<file path="src/rtl/instr_enc_pkg.sv">
// Shared opcodes, function codes, field positions and FSM encoding for the instruction encoder.
package instr_enc_pkg;

  localparam logic [3:0] OP_R    = 4'd0;
  localparam logic [3:0] OP_LW   = 4'd1;
  localparam logic [3:0] OP_SW   = 4'd2;
  localparam logic [3:0] OP_ADDI = 4'd3;
  localparam logic [3:0] OP_BEQ  = 4'd4;
  localparam logic [3:0] OP_BNE  = 4'd5;
  localparam logic [3:0] OP_J    = 4'd6;

  localparam logic [3:0] FN_ADD = 4'd0;
  localparam logic [3:0] FN_SUB = 4'd1;
  localparam logic [3:0] FN_SLL = 4'd2;
  localparam logic [3:0] FN_AND = 4'd3;

  localparam int OP_LSB = 12;
  localparam int RS_LSB = 8;
  localparam int RT_LSB = 4;
  localparam int FN_LSB = 0;

  typedef enum logic [2:0] {
    S_IDLE   = 3'd0,
    S_ACCEPT = 3'd1,
    S_WRITE  = 3'd2,
    S_DONE   = 3'd3,
    S_VREAD  = 3'd4,
    S_VCMP   = 3'd5
  } state_t;

  function automatic logic is_itype(input logic [3:0] op);
    return (op >= OP_LW) && (op <= OP_BNE);
  endfunction

endpackage

</file>
<file path="src/rtl/instr_field_packer.sv">
// Combinational instruction packing and legality check for one field-level request.
module instr_field_packer
  import instr_enc_pkg::*;
(
  input  logic [3:0]  op,
  input  logic [3:0]  rs,
  input  logic [3:0]  rt,
  input  logic [3:0]  funct,
  input  logic [11:0] imm,
  output logic [15:0] word,
  output logic        legal
);

  always_comb begin
    word  = '0;
    legal = 1'b0;
    word[OP_LSB +: 4] = op;
    if (op == OP_R) begin
      word[RS_LSB +: 4] = rs;
      word[RT_LSB +: 4] = rt;
      word[FN_LSB +: 4] = funct;
      legal = (funct <= FN_AND);
    end else if (is_itype(op)) begin
      word[RS_LSB +: 4] = rs;
      word[RT_LSB +: 4] = rt;
      word[3:0]         = imm[3:0];
      // only a 4-bit offset fits, so the upper bits must be pure sign extension
      legal = (imm[11:4] == {8{imm[3]}});
    end else if (op == OP_J) begin
      word[11:0] = imm;
      legal = 1'b1;
    end
  end

endmodule

</file>
<file path="src/rtl/instr_encoder.sv">
// Sequential IMEM program writer: accepts field requests, packs them and writes words from base_addr.
// Optional read-back verify after each write when INSTR_ENC_VERIFY_EN is defined.
//
// state    | meaning
// S_IDLE   | waiting for start
// S_ACCEPT | in_ready high, waiting for a request
// S_WRITE  | imem_we high for one cycle at ptr
// S_VREAD  | verify only: address held, read issued
// S_VCMP   | verify only: compare read data with written word
// S_DONE   | done pulse, back to idle
module instr_encoder
  import instr_enc_pkg::*;
#(
  parameter int ADDR_W = 8,
  parameter int DEPTH  = 256
) (
  input  logic              clk,
  input  logic              rst_n,
  input  logic              start,
  input  logic [ADDR_W-1:0] base_addr,
  input  logic              in_valid,
  output logic              in_ready,
  input  logic [3:0]        in_op,
  input  logic [3:0]        in_rs,
  input  logic [3:0]        in_rt,
  input  logic [3:0]        in_funct,
  input  logic [11:0]       in_imm,
  input  logic              in_last,
  output logic              imem_we,
  output logic [ADDR_W-1:0] imem_addr,
  output logic [15:0]       imem_wdata,
  input  logic [15:0]       imem_rdata,
  output logic [ADDR_W:0]   count,
  output logic              busy,
  output logic              done,
  output logic              illegal,
  output logic              err
);

  localparam logic [ADDR_W:0] DEPTH_C = (ADDR_W+1)'(DEPTH);

  state_t            state;
  logic [ADDR_W-1:0] ptr;
  logic              last_q;
  logic [15:0]       enc_word;
  logic              enc_legal;
  logic [ADDR_W:0]   count_inc;
  logic              hs;

  instr_field_packer u_packer (
    .op    (in_op),
    .rs    (in_rs),
    .rt    (in_rt),
    .funct (in_funct),
    .imm   (in_imm),
    .word  (enc_word),
    .legal (enc_legal)
  );

  assign hs        = in_valid & in_ready;
  assign count_inc = count + (ADDR_W+1)'(1);
  assign imem_addr = ptr;

`ifndef INSTR_ENC_VERIFY_EN
  logic unused_rdata;
  assign unused_rdata = ^imem_rdata;
`endif

  always_ff @(posedge clk or negedge rst_n) begin
    if (!rst_n) begin
      state      <= S_IDLE;
      ptr        <= '0;
      count      <= '0;
      last_q     <= 1'b0;
      imem_we    <= 1'b0;
      imem_wdata <= '0;
      in_ready   <= 1'b0;
      busy       <= 1'b0;
      done       <= 1'b0;
      illegal    <= 1'b0;
      err        <= 1'b0;
    end else begin
      imem_we <= 1'b0;
      done    <= 1'b0;
      illegal <= 1'b0;
      case (state)
        S_IDLE: begin
          if (start) begin
            ptr      <= base_addr;
            count    <= '0;
            err      <= 1'b0;
            busy     <= 1'b1;
            in_ready <= 1'b1;
            state    <= S_ACCEPT;
          end
        end
        S_ACCEPT: begin
          if (hs) begin
            if (enc_legal) begin
              imem_we    <= 1'b1;
              imem_wdata <= enc_word;
              last_q     <= in_last;
              in_ready   <= 1'b0;
              state      <= S_WRITE;
            end else begin
              illegal <= 1'b1;
              err     <= 1'b1;
              if (in_last) begin
                in_ready <= 1'b0;
                done     <= 1'b1;
                state    <= S_DONE;
              end
            end
          end
        end
        S_WRITE: begin
`ifdef INSTR_ENC_VERIFY_EN
          state <= S_VREAD;
        end
        S_VREAD: state <= S_VCMP;
        S_VCMP: begin
          if (imem_rdata != imem_wdata) begin
            err     <= 1'b1;
            illegal <= 1'b1;
          end
`endif
          // advance after the write (or after its verify)
          ptr   <= ptr + ADDR_W'(1);
          count <= count_inc;
          if (last_q || (count_inc == DEPTH_C)) begin
            done  <= 1'b1;
            state <= S_DONE;
          end else begin
            in_ready <= 1'b1;
            state    <= S_ACCEPT;
          end
        end
        S_DONE: begin
          busy  <= 1'b0;
          state <= S_IDLE;
        end
        default: begin
          busy     <= 1'b0;
          in_ready <= 1'b0;
          state    <= S_IDLE;
        end
      endcase
    end
  end

endmodule

</file>
<file path="config.mk">
export PLATFORM = ihp-sg13g2
export DESIGN_NAME = instr_encoder
export DESIGN_NICKNAME = d
export VERILOG_FILES = /design/src/rtl/instr_enc_pkg.sv /design/src/rtl/instr_field_packer.sv /design/src/rtl/instr_encoder.sv
export SDC_FILE = /design/constraint.sdc
export NUM_CORES = 1
export LEC_CHECK = 0
export BUFFER_PORTS_ARGS = -buffer_cell sg13g2_buf_2
export CAP_MARGIN = 30
export CORE_MARGIN = 20
export CORE_UTILIZATION = 55
export DETAILED_ROUTE_END_ITERATION = 10
export PLACE_DENSITY = 0.86
export REMOVE_ABC_BUFFERS = 1
export SLEW_MARGIN = 40
export SYNTH_ARGS = -nofsm -noshare
export SYNTH_HDL_FRONTEND = slang
export SYNTH_SLANG_ARGS = --single-unit
</file>
<file path="constraint.sdc">
create_clock -name clk -period 3.95 [get_ports clk]
set_input_delay 1.185 -clock clk [delete_from_list [all_inputs] [get_ports clk]]
set_output_delay 1.185 -clock clk [all_outputs]
set_load 0.01 [all_outputs]
</file>
==> results.cfg, run 1 <==
[placed_design]
io_buffers = 79
hpwl_um = 6976
post_dp_cell_area_mm2 = 0.004921
dp.cells = 341
place.gp.congestion = 0.4908
place_ws_ns = 1.432

[critical_path]
cp_slowest_cell = buf_1
reg2reg_slack_ns = 2.61
worstPathRequired_ns = 4.06
r2r_cells = 6
critPathKind = input port to flip-flop
cp.arrival_ns = 2.39
cp_cell_sequence = buf_2 -> or4_1 -> nor4_2 -> o21ai_1 -> a21oi_2 -> buf_1 -> mux2_2
end_kind = flip-flop
slowest_delay_ns = 0.22
startpoint_type = input port
critPathMaxFanout = 8

[sta]
tightest_slew_ns = 0.2728
report.final.slew_viol_count = 0
fmax_mhz = 437.1
fin_skew_ns = 0.005535
fin_crit_ns = 2.288
setup_tns_ns = 0
drv_fanout = 0
grt_setup_unrepaired = no
setup_viol = 0
holdWs_ns = 0.2807
fin_ws_ns = 1.662
min_period_over_period_pct = 57.92
hold_viol_final = 0
slew_headroom_pct = 89.12

[global_route]
grt.overflow.total = 0
grt_max_degree = 9
use_metal4_pct = 0
grt_first_pass_wirelength_um = 13440
first_global_vias = 2119
grtUsageTotal_pct = 7.484
metal2_usage_pct = 21.45
use_metal3_pct = 9.973
antenna_found_initial = 0
busiest_layer = Metal2

[floorplan]
rows = 22
die_height_um = 127.4
dieArea_mm2 = 0.01623
core_mm2 = 0.007225
initial_utilization_pct = 58.16
num_tap_cells = 0
pin_count = 96
die_x_um = 127.4

[clocking]
cts_sinks = 42
cts_tree = built
cts_hold_buf = 0
cts_resized = 0
cts_setup_buffers = 0
root_buffer = buf_4
clk_latency_ns = 0.22
clkSlewWorstSetupHoldPaths_ns = 0.04
h-tree-depth = 3
numCtsBuffers = 9
clockBufferDepth = 2

[finish]
diodes = 0
drive_above_1_share_pct = 27.81
fin_cells = 356
final_area_mm2 = 0.005084
area_growth_pct = 20.98
nets = 409
layout_commonest_cell = buf_2
layout_common_cells = buf_2, dfrbpq_1, inv_1
fin_util_pct = 70.37

[worst_hold_path]
hp-class = flip-flop to flip-flop
whs_path_depth = 1

[pwr]
total_power_mw = 1.327
vdd_drop_max_uv = 2673
power_density_mw_per_mm2 = 261.0
p_leak_nw = 157.7

[routing]
drt_iter0_drc = 104
drc = 0
dr.pass1.iters = 4
routed_via_density = 5.890
ant_nets = 0
totalWireLength_um = 8659
vias = 2097
wl_per_cell_um = 24.32

[logic_synthesis]
synth_area_per_cell_um2 = 16.54
synth.distinct_cells = 30
yosysSeqAreaShare_pct = 48.97
ys_warn_count = 1
netlist_instances = 254
syn_area_mm2 = 0.004202
synth-seq-cells = 42

[run]
maxCapViolations = 0

[run_status]
status = finished, final reports clean
## critical path: cells and delay by family
kind / cells / cell delay, ns
compound gates: 2 / 0.36
mux: 1 / 0.22
buf+inv: 2 / 0.29
simple gates: 2 / 0.34
## final timing paths
check	startpoint	endpoint
min in group asynchronous	rst_n	count[3]$_DFFE_PN0P_
min	imem_wdata[15]$_DFFE_PN0P_	imem_wdata[15]$_DFFE_PN0P_
max	in_imm[7]	imem_wdata[2]$_DFFE_PN0P_
max in group asynchronous	rst_n	imem_addr[2]$_DFFE_PN0P_
min reg2reg	imem_wdata[15]$_DFFE_PN0P_	imem_wdata[15]$_DFFE_PN0P_
max reg2reg	state[1]$_DFFE_PN0P_	imem_wdata[2]$_DFFE_PN0P_
## cell usage after synthesis
cell type / number / area share (%)
nor2_1: 24 / 4.1
buf_8: 1 / 0.56
o21ai_1: 18 / 3.9
nand2_1: 24 / 4.1
nor3_1: 11 / 2.4
and3_1: 1 / 0.30
and2_1: 4 / 0.86
nor4_1: 6 / 1.6
a21o_1: 8 / 2.4
nor4_2: 2 / 1.0
a21oi_2: 1 / 0.35
xor2_1: 1 / 0.35
buf_1: 7 / 1.2
or3_1: 1 / 0.30
nand2b_1: 3 / 0.65
a221oi_1: 6 / 2.1
mux2_2: 8 / 3.8
nor2b_1: 3 / 0.65
nand3_1: 16 / 3.5
a21oi_1: 19 / 4.1
inv_1: 20 / 2.6
or2_1: 1 / 0.22
or4_1: 1 / 0.35
xnor2_1: 3 / 1.0
nand4_1: 2 / 0.52
buf_16: 1 / 1.1
dfrbpq_1: 42 / 49
mux2_1: 11 / 4.7
buf_2: 1 / 0.22
a22oi_1: 8 / 2.1
## state kept, by name (all words and copies together), names as in the netlist, 2 cells and up
signal / count
imem_addr: 8
count: 9
imem_wdata: 16
state: 2
## routing by layer
layer | wire length, um | vias to the layer above
Metal1 | - | 1130
Metal2 | 5196 | 921
Metal3 | 3259 | 46
Metal4 | 203 | 0
Metal5 | 0 | -
## final cells by class
cell class	count	area, um^2
fillers	386	2141
repair buffers	97	847.3
clock buffers	9	130.6
multi-input cells	182	1907
flip-flops and latches	42	2058
inverters	20	108.9
clock inverters	6	32.66
## power breakdown
part / switching, mW / internal (mW)
sequential: 0.0647 / 0.742
clock: 0.0957 / 0.0882
combinational: 0.170 / 0.165
total: 0.331 / 0.996
## cells by family (layout without fill, tap and decap cells)
family / after synthesis / count (layout) / share of synthesized area [%]
flops: 42 / 42 / 48.97
xor+xnor: 4 / 4 / 1.382
mux: 19 / 19 / 8.550
compound gates: 60 / 60 / 14.89
simple gates: 99 / 99 / 20.55
buf+inv: 30 / 132 / 5.657
Power figures use the tool's default switching activity.
==> run 2, diff against run 1 <==
--- a/config.mk
+++ b/config.mk
@@ -8,9 +8,9 @@
 export BUFFER_PORTS_ARGS = -buffer_cell sg13g2_buf_2
 export CAP_MARGIN = 30
 export CORE_MARGIN = 20
-export CORE_UTILIZATION = 55
+export CORE_UTILIZATION = 46
 export DETAILED_ROUTE_END_ITERATION = 10
-export PLACE_DENSITY = 0.86
+export PLACE_DENSITY = 0.76
 export REMOVE_ABC_BUFFERS = 1
 export SLEW_MARGIN = 40
 export SYNTH_ARGS = -nofsm -noshare
==> constraint.sdc (replaced) <==
create_clock -name clk -period 1.9 [get_ports clk]
set_input_delay 0.57 -clock clk [delete_from_list [all_inputs] [get_ports clk]]
set_output_delay 0.57 -clock clk [all_outputs]
set_load 0.01 [all_outputs]
==> run 2 against run 1 <==
- critical path depth unchanged
- routed wire length grew 7.6%
- clock skew down 0.0012 ns
- worst setup slack got worse by 1.2 ns
- cell count increased by 1.4%
- power up 110%
- hold slack improved by 0.0039 ns
- via count increased by 2.4%
- global-route usage fell by 0.33 points
- sequential share of layout area decreased by 0.57 points
- flip-flop and latch count is the same
- largest cell class unchanged
==> results.cfg, run 2 (synthesis results as in run 1) <==
[run_status]
status = finished, final reports clean

[finish]
area_growth_pct = 22.71
fin_cells = 361
layout_common_cells = buf_2, dfrbpq_1, inv_1
n_fill_cell = 477
largest_reg_flops = 16
regMostFlops = imem_wdata
diodes = 0
drive_above_1_share_pct = 28.53
layout_commonest_cell = buf_2
nets = 414

[critical_path]
startpoint_type = input port
r2r-end = imem_addr[7]$_DFFE_PN0P_
r2r_cells = 5
critPathKind = input port to flip-flop
cp_cell_sequence = buf_2 -> or4_1 -> nor4_2 -> o21ai_1 -> a21oi_2 -> buf_8 -> mux2_2
reg2reg_slack_ns = 0.48
worstPathRequired_ns = 2.01
cp.arrival_ns = 1.59
slowest_delay_ns = 0.21
end_kind = flip-flop
cp_slowest_cell = or4_1
critPathMaxFanout = 8
r2r_start = state[0]$_DFFE_PN0P_

[routing]
totalWireLength_um = 9313
drc = 0
ant_nets = 0
drt_iter0_drc = 95
routed_via_density = 5.947
wl_per_cell_um = 25.80
vias = 2147
dr.pass1.iters = 4

[placed_design]
place.gp.congestion = 0.5789
dp.cells = 346
hpwl_um = 7578
io_buffers = 79

[worst_hold_path]
min_from = imem_wdata[15]$_DFFE_PN0P_
min_to = imem_wdata[15]$_DFFE_PN0P_
hp-class = flip-flop to flip-flop
whs_path_depth = 1

[sta]
slew_headroom_pct = 85.15
fmax_mhz = 675.4
hold_viol_final = 0
setup_tns_ns = 0
fin_skew_ns = 0.004327
tightest_slew_ns = 0.3722
drv_fanout = 0
fin_crit_ns = 1.481
setup_viol = 0
min_period_over_period_pct = 77.92
report.final.slew_viol_count = 0
grt_setup_unrepaired = no

[global_route]
grt_max_degree = 9
antenna_found_initial = 0
grt_first_pass_wirelength_um = 14180
grt.overflow.total = 0
first_global_vias = 2182
grtUsageTotal_pct = 7.153

[pwr]
p_leak_nw = 242.0
vdd_drop_max_uv = 8824
power_density_mw_per_mm2 = 540.8

[floorplan]
core_mm2 = 0.008622
die_height_um = 135.6
initial_utilization_pct = 48.74
num_tap_cells = 0
die_x_um = 135.6
dieArea_mm2 = 0.01838
pin_count = 96
rows = 24

[clocking]
clkSlewWorstSetupHoldPaths_ns = 0.04
cts_tree = built
h-tree-depth = 3
cts_hold_buf = 0
cts_resized = 0
root_buffer = buf_4
cts_sinks = 42
numCtsBuffers = 9
cts_setup_buffers = 0
clockBufferDepth = 2
clk_latency_ns = 0.23

[run]
maxCapViolations = 0
## run 2: through the flow
step	hold WS (ns)	instance area, um^2	util, %	power (mW)	setup WS (ns)
after floorplan	0.2834	4073	-	2.054	0.1573
after global placement	0.2718	4993	57.91	2.387	0.1844
after detailed placement	0.2836	4993	57.91	2.421	0.1823
after CTS	0.2961	5157	59.81	2.810	0.4104
after global routing	0.3098	5157	59.81	2.943	0.3608
final	0.2845	5157	59.81	2.789	0.4194
## run 2: routing by layer
metal / wire [um] / share of wire (%) / track usage, %
Metal5: 0 / 0 / 0
Metal4: 161 / 1.7 / 0.02603
Metal3: 4314 / 46 / 11.45
Metal2: 4837 / 52 / 17.91
## run 2: worst max path at each step
stage,depth (start not counted),end,startpoint
after floorplan,5,imem_wdata[1]$_DFFE_PN0P_,in_imm[7]
after global placement,7,imem_wdata[8]$_DFFE_PN0P_,in_imm[7]
after detailed placement,7,imem_wdata[8]$_DFFE_PN0P_,in_imm[7]
after CTS,7,imem_wdata[8]$_DFFE_PN0P_,in_imm[7]
after global routing,5,imem_addr[7]$_DFFE_PN0P_,state[0]$_DFFE_PN0P_
final,7,imem_wdata[8]$_DFFE_PN0P_,in_imm[7]
## run 2: worst max-delay path, delay by kind of cell
| family | cells | cell delay [ns] |
|---|---|---|
| AND/OR/NAND/NOR | 2 | 0.33 |
| AO/OA/AOI/OAI | 2 | 0.31 |
| buffers and inverters | 2 | 0.21 |
| multiplexers | 1 | 0.17 |
## run 2: where the power goes
group / internal, mW / switching, mW / total (mW)
clock network: 0.183 / 0.202 / 0.386
logic: 0.350 / 0.371 / 0.721
registers: 1.54 / 0.138 / 1.68
total: 2.08 / 0.712 / 2.79
## run 2: area by class of cell
cell class | instances | area [um^2] | area share [%]
Sequential cell | 42 | 2058 | 39.90
Multi-Input combinational cell | 182 | 1907 | 36.98
Timing Repair Buffer | 102 | 919.9 | 17.84
Clock buffer | 9 | 130.6 | 2.533
Inverter | 20 | 108.9 | 2.111
Clock inverter | 6 | 32.66 | 0.6334
==> run 3, diff against run 2 <==
==> constraint.sdc (replaced) <==
create_clock -name clk -period 1.3 [get_ports clk]
set_input_delay 0.39 -clock clk [delete_from_list [all_inputs] [get_ports clk]]
set_output_delay 0.39 -clock clk [all_outputs]
set_load 0.01 [all_outputs]
==> run 3 against run 2 <==
- combinational power is 48% higher
- core utilization is 2.2 points higher
- global-route usage shrank 0.26 points
- sequential power up 46%
- die area unchanged
- first-iteration DRC count is 46% higher
- clock power rose by 45%
- clock skew barely moved
- hold slack better by 0.0099 ns
- non-clock buffer count is 23 higher
- clock-buffer cell count did not move
==> results.cfg, run 3 (synthesis results as in run 1) <==
[floorplan]
num_tap_cells = 0
die_height_um = 135.6
initial_utilization_pct = 48.74
die_x_um = 135.6
dieArea_mm2 = 0.01838
rows = 24
core_mm2 = 0.008622
pin_count = 96

[finish]
layout_commonest_cell = buf_2
area_growth_pct = 27.20
largest_reg_flops = 16
regMostFlops = imem_wdata
fin_cells = 384
layout_common_cells = buf_2, dfrbpq_1, buf_1
final_area_mm2 = 0.005345
nets = 437
drive_above_1_share_pct = 27.86
diodes = 0

[placed_design]
hpwl_um = 7356
io_buffers = 79
place.gp.congestion = 0.5795
dp.cells = 368
post_dp_cell_area_mm2 = 0.005175

[sta]
tightest_slew_ns = 0.3313
fmax_mhz = 819.2
slew_headroom_pct = 86.79
setup_viol = 0
hold_viol_final = 0
grt_setup_unrepaired = no
fin_crit_ns = 1.221
fin_skew_ns = 0.004342
drv_fanout = 0
report.final.slew_viol_count = 0
min_period_over_period_pct = 93.89
holdWs_ns = 0.2944

[global_route]
antenna_found_initial = 0
grt_first_pass_wirelength_um = 13870
grtUsageTotal_pct = 6.894
grt.overflow.total = 0
first_global_vias = 2250
grt_max_degree = 9

[clocking]
clk_latency_ns = 0.23
cts_tree = built
cts_hold_buf = 0
root_buffer = buf_4
clockBufferDepth = 2
cts_sinks = 42
cts_resized = 0
clkSlewWorstSetupHoldPaths_ns = 0.04
h-tree-depth = 3
numCtsBuffers = 9

[critical_path]
cp.arrival_ns = 1.33
cp_cell_sequence = buf_2 -> or4_1 -> nor4_2 -> o21ai_1 -> a21oi_2 -> buf_8 -> mux2_2
worstPathRequired_ns = 1.41
startpoint_type = input port
end_kind = flip-flop
critPathMaxFanout = 8
cp_slowest_cell = or4_1
critPathKind = input port to flip-flop
slowest_delay_ns = 0.21

[run]
maxCapViolations = 0

[routing]
dr.pass1.iters = 4
totalWireLength_um = 9034
vias = 2264
routed_via_density = 5.896
ant_nets = 0
drc = 0
wl_per_cell_um = 23.53
drt_iter0_drc = 139

[run_status]
status = finished, final reports clean

[worst_hold_path]
hp-class = flip-flop to flip-flop

[pwr]
vdd_drop_max_uv = 7638
power_density_mw_per_mm2 = 763.9
p_leak_nw = 234.7
run 3: changes by cell type in the layout (fill, tap and decap cells not counted), sizes merged:
cell,previous run,this run
buf,111,134
run 3: stage by stage:
| stage | util, % | setup WS [ns] | power [mW] | TNS [ns] |
|---|---|---|---|---|
| finish | 61.99 | 0.07937 | 4.083 | 0 |
| global route | 61.99 | 0.01465 | 4.292 | 0 |
| CTS | 61.91 | 0.03433 | 4.113 | 0 |
| detailed placement | 60.02 | -0.2099 | 3.552 | -3.365 |
| global placement | 60.02 | -0.1692 | 3.516 | -2.553 |
| floorplan | - | -0.2627 | 3.001 | -4.233 |
run 3: repair_timing:
| item | 4_1_cts | 5_1_grt |
|---|---|---|
| setup buffers | 0 | 1 |
| setup endpoints to repair | 0 | 10 |
| hold endpoints to repair | 0 | 0 |
run 3: path summary, 6_finish.rpt:
kind | to | slack, ns | startpoint | cells after the start
hold / removal | imem_wdata[15]$_DFFE_PN0P_ | 0.29 | imem_wdata[15]$_DFFE_PN0P_ | 1
hold reg to reg | imem_wdata[15]$_DFFE_PN0P_ | 0.29 | imem_wdata[15]$_DFFE_PN0P_ | 1
setup / recovery | imem_wdata[3]$_DFFE_PN0P_ | 0.08 | in_imm[7] | 7
max in group asynchronous | done$_DFF_PN0_ | 0.59 | rst_n | 2
setup reg to reg | imem_addr[7]$_DFFE_PN0P_ | 0.13 | imem_addr[0]$_DFFE_PN0P_ | 5
min in group asynchronous | count[5]$_DFFE_PN0P_ | 0.41 | rst_n | 1
run 3: metal layers:
layer | vias up | track usage (%) | routed length [um]
Metal5 | - | 0 | 0
Metal4 | 0 | 0 | 135
Metal3 | 42 | 11.90 | 4444
Metal2 | 1028 | 16.14 | 4454
Metal1 | 1194 | - | -
run 3: power by group:
group / internal (mW) / switching [mW] / total, mW
Clock: 0.268 / 0.292 / 0.560
Combinational: 0.536 / 0.532 / 1.07
Sequential: 2.26 / 0.199 / 2.46
run 3: layout make-up:
class                           count  area, um^2
Fill cell                         457        3277
Sequential cell                    42        2058
Multi-Input combinational cell    182        1907
Timing Repair Buffer              125        1109
Clock buffer                        9       130.6
Inverter                           20       108.9
Clock inverter                      6       32.66
run 3: worst max-delay path: cells and delay by family:
| family | cells | cell delay (ns) |
|---|---|---|
| muxes | 1 | 0.17 |
| and+or+nand+nor | 2 | 0.31 |
| buffers and inverters | 2 | 0.18 |
| AOI/OAI and AO/OA | 2 | 0.28 |
